## config.mk

```make
export PLATFORM = asap7
export DESIGN_NAME = s_p_load
export DESIGN_NICKNAME = d
export VERILOG_FILES = /design/src/rtl/s_p_load_pkg.sv /design/src/rtl/s_p_load.sv
export SDC_FILE = /design/constraint.sdc
export NUM_CORES = 1
export LEC_CHECK = 0
export ABC_AREA = 1
export BUFFER_PORTS_ARGS = -buffer_cell BUFx4_ASAP7_75t_R
export CAP_MARGIN = 20
export CORE_ASPECT_RATIO = 1.4
export CORE_UTILIZATION = 30
export CORNER = TC
export DETAILED_ROUTE_END_ITERATION = 6
export HOLD_SLACK_MARGIN = 2.0
export RECOVER_POWER = 100
export SYNTH_ARGS = -nofsm -noshare
export SYNTH_HDL_FRONTEND = slang
export SYNTH_SLANG_ARGS = --single-unit
```

## constraint.sdc

```tcl
# times in ps, capacitances in fF
create_clock -name clk -period 490 [get_ports clk]
set_input_delay 0 -clock clk [delete_from_list [all_inputs] [get_ports clk]]
set_output_delay 0 -clock clk [all_outputs]
set_load 0.5 [all_outputs]
```

## src/rtl/s_p_load_pkg.sv

```systemverilog
// Shared definitions for the serial-to-parallel load path: default block
// geometry and the load-block state encoding used alongside the core
// sequencer and the p_s block.
package s_p_load_pkg;

    localparam int unsigned SP_ELEM_W   = 8;
    localparam int unsigned SP_ELEM_N   = 13;
    localparam int unsigned SP_HOLD_CYC = 4;
    localparam int unsigned SP_CNT_W    = 4;

    typedef enum logic {
        COLLECT = 1'b0,
        HOLD    = 1'b1
    } sp_state_t;

    // Width of a down-counter that must hold values 0..cyc-1 (at least 1 bit)
    function automatic int unsigned hold_cnt_w(input int unsigned cyc);
        return (cyc > 1) ? $clog2(cyc) : 1;
    endfunction

endpackage

```

## src/rtl/s_p_load.sv

```systemverilog
// Serial-to-parallel block loader: collects ELEM_N elements into a lane
// bank, pulses s_p_flag_out when a block completes, then freezes par_out
// for HOLD_CYC cycles while the core sequencer consumes it.
module s_p_load
    import s_p_load_pkg::*;
#(
    parameter int unsigned ELEM_W   = SP_ELEM_W,
    parameter int unsigned ELEM_N   = SP_ELEM_N,
    parameter int unsigned HOLD_CYC = SP_HOLD_CYC
) (
    input  logic                     clk,
    input  logic                     rst,
    input  logic                     din_valid,
    input  logic [ELEM_W-1:0]        din,
    input  logic                     flush,
    output logic                     din_ready,
    output logic [ELEM_N*ELEM_W-1:0] par_out,
    output logic                     s_p_flag_out,
    output logic [SP_CNT_W-1:0]      elem_cnt
);

    localparam int unsigned          HC_W      = hold_cnt_w(HOLD_CYC);
    localparam logic [SP_CNT_W-1:0]  LAST_IDX  = SP_CNT_W'(ELEM_N - 1);
    localparam logic [HC_W-1:0]      HOLD_LOAD = HC_W'(HOLD_CYC - 1);

    sp_state_t         state;
    logic [HC_W-1:0]   hold_cnt;
    logic [ELEM_W-1:0] lanes [ELEM_N];
    logic              accept;
    logic              store;

    // Handshake: ready only while collecting and out of reset
    always_comb begin
        din_ready = (state == COLLECT) && !rst;
        accept    = din_valid && din_ready;
        store     = accept && !flush;
    end

    // Block FSM: element count, hold timer and the completion pulse
    always_ff @(posedge clk) begin
        if (rst) begin
            state        <= COLLECT;
            elem_cnt     <= '0;
            hold_cnt     <= '0;
            s_p_flag_out <= 1'b0;
        end else begin
            s_p_flag_out <= 1'b0;
            unique case (state)
                COLLECT: begin
                    if (flush) begin
                        elem_cnt <= '0;
                    end else if (accept) begin
                        if (elem_cnt == LAST_IDX) begin
                            elem_cnt     <= '0;
                            state        <= HOLD;
                            hold_cnt     <= HOLD_LOAD;
                            s_p_flag_out <= 1'b1;
                        end else begin
                            elem_cnt <= elem_cnt + SP_CNT_W'(1);
                        end
                    end
                end
                HOLD: begin
                    if (hold_cnt == '0) begin
                        state <= COLLECT;
                    end else begin
                        hold_cnt <= hold_cnt - HC_W'(1);
                    end
                end
                default: begin
                    state <= COLLECT;
                end
            endcase
        end
    end

    // Lane bank: accepted element lands in the lane selected by elem_cnt
    always_ff @(posedge clk) begin
        if (rst) begin
            for (int unsigned k = 0; k < ELEM_N; k++) begin
                lanes[k] <= '0;
            end
        end else if (store) begin
            for (int unsigned k = 0; k < ELEM_N; k++) begin
                if (elem_cnt == SP_CNT_W'(k)) begin
                    lanes[k] <= din;
                end
            end
        end
    end

    // Flatten lanes onto the parallel bus, element k at bits [k*ELEM_W +: ELEM_W]
    always_comb begin
        par_out = '0;
        for (int unsigned k = 0; k < ELEM_N; k++) begin
            par_out[k*ELEM_W +: ELEM_W] = lanes[k];
        end
    end

endmodule

```

==> results.md <==
* Crit path kind: flop to flop
* Core ar. at 263 sq um
* GRT Util Overall at 0.0640
* Fin. Hold Viols at 0
* Cell taking the most area after synthesis: DFFHQNx1
* Syn Area/Cell at 0.143 sq um
* Maximum vdd drop at roughly 1.5 mV
* Share of layout cells above drive strength 1 at 0.281
* Fin Clk Skew at about 4.7 ps
* Seq cells post-synth at ~110
* Crit path launch type: flop
* H-tree Lvls at 3
* Leakage power at between 90 and 100 nW
* Setup tns final at 0 ps
* Distinct cells, synth at 24
* Max-slew headroom at the worst pin at 0.479
* Placed insts at slightly below 800
* Post-Syn Instances at roughly 560
* Starting DRT DRC Count at 76
* CTS tree: built
* Cell mode on critical path: NAND2x1
* Worst reg2reg setup slack at about 120 ps
* Max Slew Vio Count at 0
* Clk root buf: BUFx4
* Global-route wire length before repair at ~2600 um
* Fin crit period at roughly 370 ps
* Crit. End Element: flop
* Mapped Nets at 570
* CP max stage delay at just over 100 ps
* Vias/cell at 6.01
* Status: completed
* Most frequent cells in the layout: BUFx4, INVx1, DFFHQNx1
* Slowest cell on crit path: BUFx2
* IO Port Bufs at ~120
* M2 wire length at roughly 700 um
* Cells on worst reg2reg path at 5
* Total CTS buffers at 9
* Fmax at about 2700 MHz
* DR pass1 iterations at 4
* WP depth at 5
* HPWL Detailed at ~1200 um
* Register area share after synthesis at 0.409
* Vias in the first global route at roughly 4800
* CP delay by family, top: simple AND/OR/NAND/NOR gates
* Clk slew on worst S/H paths at ~33 ps
* # hold bufs at CTS at 34
* Power Dens Cells at around 4700 mW/mm^2
* M3 routed WL at roughly 850 um
* Area grow syn2layout at 19.9%
* # IOs at around 120
* Crit Path Max Fanout at 25
* Yosys warns at 2
* Grt ovf at 0
* Hold path depth at 5
* Clk buf depth at 2
* Most common cell after layout, fill and taps aside: BUFx4
* Nets@finish at 704
* Die H at 21.3 um
* Worst min-delay path class: input pin to flop
* Die area at about 340 sq um
* Worst-skew pair later-pin latency at just under 70 ps
* Drt wl/cell at approximately 2.1 um
* Mapped Area at 79.8 sq um
* N_diodes at 0
* Leading post-synthesis cells by cell area: DFFHQNx1, NAND3x1, OAI21x1
* Sequence of cells on the critical path: AND4x1, BUFx2, NAND2x1, NAND2x1, OAI21x1
* Worst path arrival time at around 430 ps
* Final setup viols at 0
* Crit path buf inv count at 1
* Hold_ws at ~6.0 ps
* Row count at 71
* Routability congestion estimate at between 0.5 and 0.6
* Slew of the pin with the lowest slew margin at approximately 170 ps
* Max_cap viols at 0
* Postcts setup bufs at 0
* RSZ-0062 raised after global routing: no
* Crit share post-route at 0.746
* Vias at about 5000
* Synth top area share at 0.409
* Clock sinks at 112
* PostCTS Resize Cnt at 0
* DRC at 0
* DR WL M4 at about 130 um
* Post-Layout Cell Count at roughly 840
* Initial Util at 0.303
* CP Data Required Time at 552 ps
* Largest net degree at the start of global routing at 38
* Die Wd at 15.8 um
* Drt total wl at around 1700 um
* Final ANT Viol Nets at 0
==> final timing paths <==
path	from	endpoint
worst max-delay path	state$_SDFF_PP0_	lanes[1][12]$_SDFFCE_PN0P_
worst min-delay path	din[6]	lanes[0][62]$_SDFFCE_PN0P_
worst max register to register	state$_SDFF_PP0_	lanes[1][12]$_SDFFCE_PN0P_
worst min register to register	lanes[0][44]$_SDFFCE_PN0P_	lanes[0][44]$_SDFFCE_PN0P_
==> synthesized netlist by cell type (all sizes together) <==
library cell  count
AO21              3
NOR2             10
NAND3           105
AND3              5
OR3               4
INV             119
AND2             13
OAI21           111
NAND2            30
OA21              1
AOI21             7
AND4              1
BUF              37
DFFHQN          112
==> metrics by stage <==
| step | setup slack, ps | power (mW) | util | area (sq um) |
|---|---|---|---|---|
| CTS | 159 | 0.455 | 0.367 | 96.6 |
| floorplan | 241 | 0.318 | - | 79.8 |
| finish | 125 | 0.449 | 0.364 | 95.6 |
| detailed placement | 149 | 0.325 | 0.353 | 92.7 |
| global placement | 153 | 0.325 | 0.353 | 92.7 |
| global route | 104 | 0.461 | 0.364 | 95.6 |
==> power by group <==
| group | total (mW) | switching, mW | internal [mW] |
|---|---|---|---|
| sequential | 0.272 | 0.00158 | 0.271 |
| clock | 0.133 | 0.0866 | 0.0465 |
| combinational | 0.0435 | 0.0306 | 0.0128 |
| total | 0.449 | 0.119 | 0.330 |
==> sequential cells by signal (all words and copies together) (netlist names) <==
register / flops
lanes: 104
state: 1
s_p_flag_out: 1
elem_cnt: 4
hold_cnt: 2
==> area by class of cell <==
class,instances,area [sq um]
fillers,1335,167
multi-input cells,290,36.8
flip-flops and latches,112,32.7
repair buffers,160,15.3
inverters,119,5.23
well taps,142,4.14
clock buffers,11,1.20
clock inverters,3,0.219
==> tightest hold or removal path: cells and delay by family <==
kind | cells | cell delay (ps)
AO/OA/AOI/OAI | 1 | 9
buffers and inverters | 3 | 60
AND/OR/NAND/NOR | 1 | 19
==> metal layers <==
metal / GRT usage / vias to the layer above / share of wire
M7: 0 / - / 0
M6: 0 / 0 / 0
M5: 0.0202 / 2 / 0.034
M4: 0.0233 / 75 / 0.073
M3: 0.125 / 202 / 0.49
M2: 0.144 / 2723 / 0.40
M1: - / 2025 / -
==> cell families (layout without fill, tap and decap cells) <==
group | after synthesis | in the layout | share of synthesized area
buffers and inverters | 156 | 293 | 0.119
DFF | 112 | 112 | 0.409
AOI/OAI and AO/OA | 122 | 122 | 0.177
and+or+nand+nor | 168 | 168 | 0.294
No activity file was read; power rests on OpenSTA's default activity.
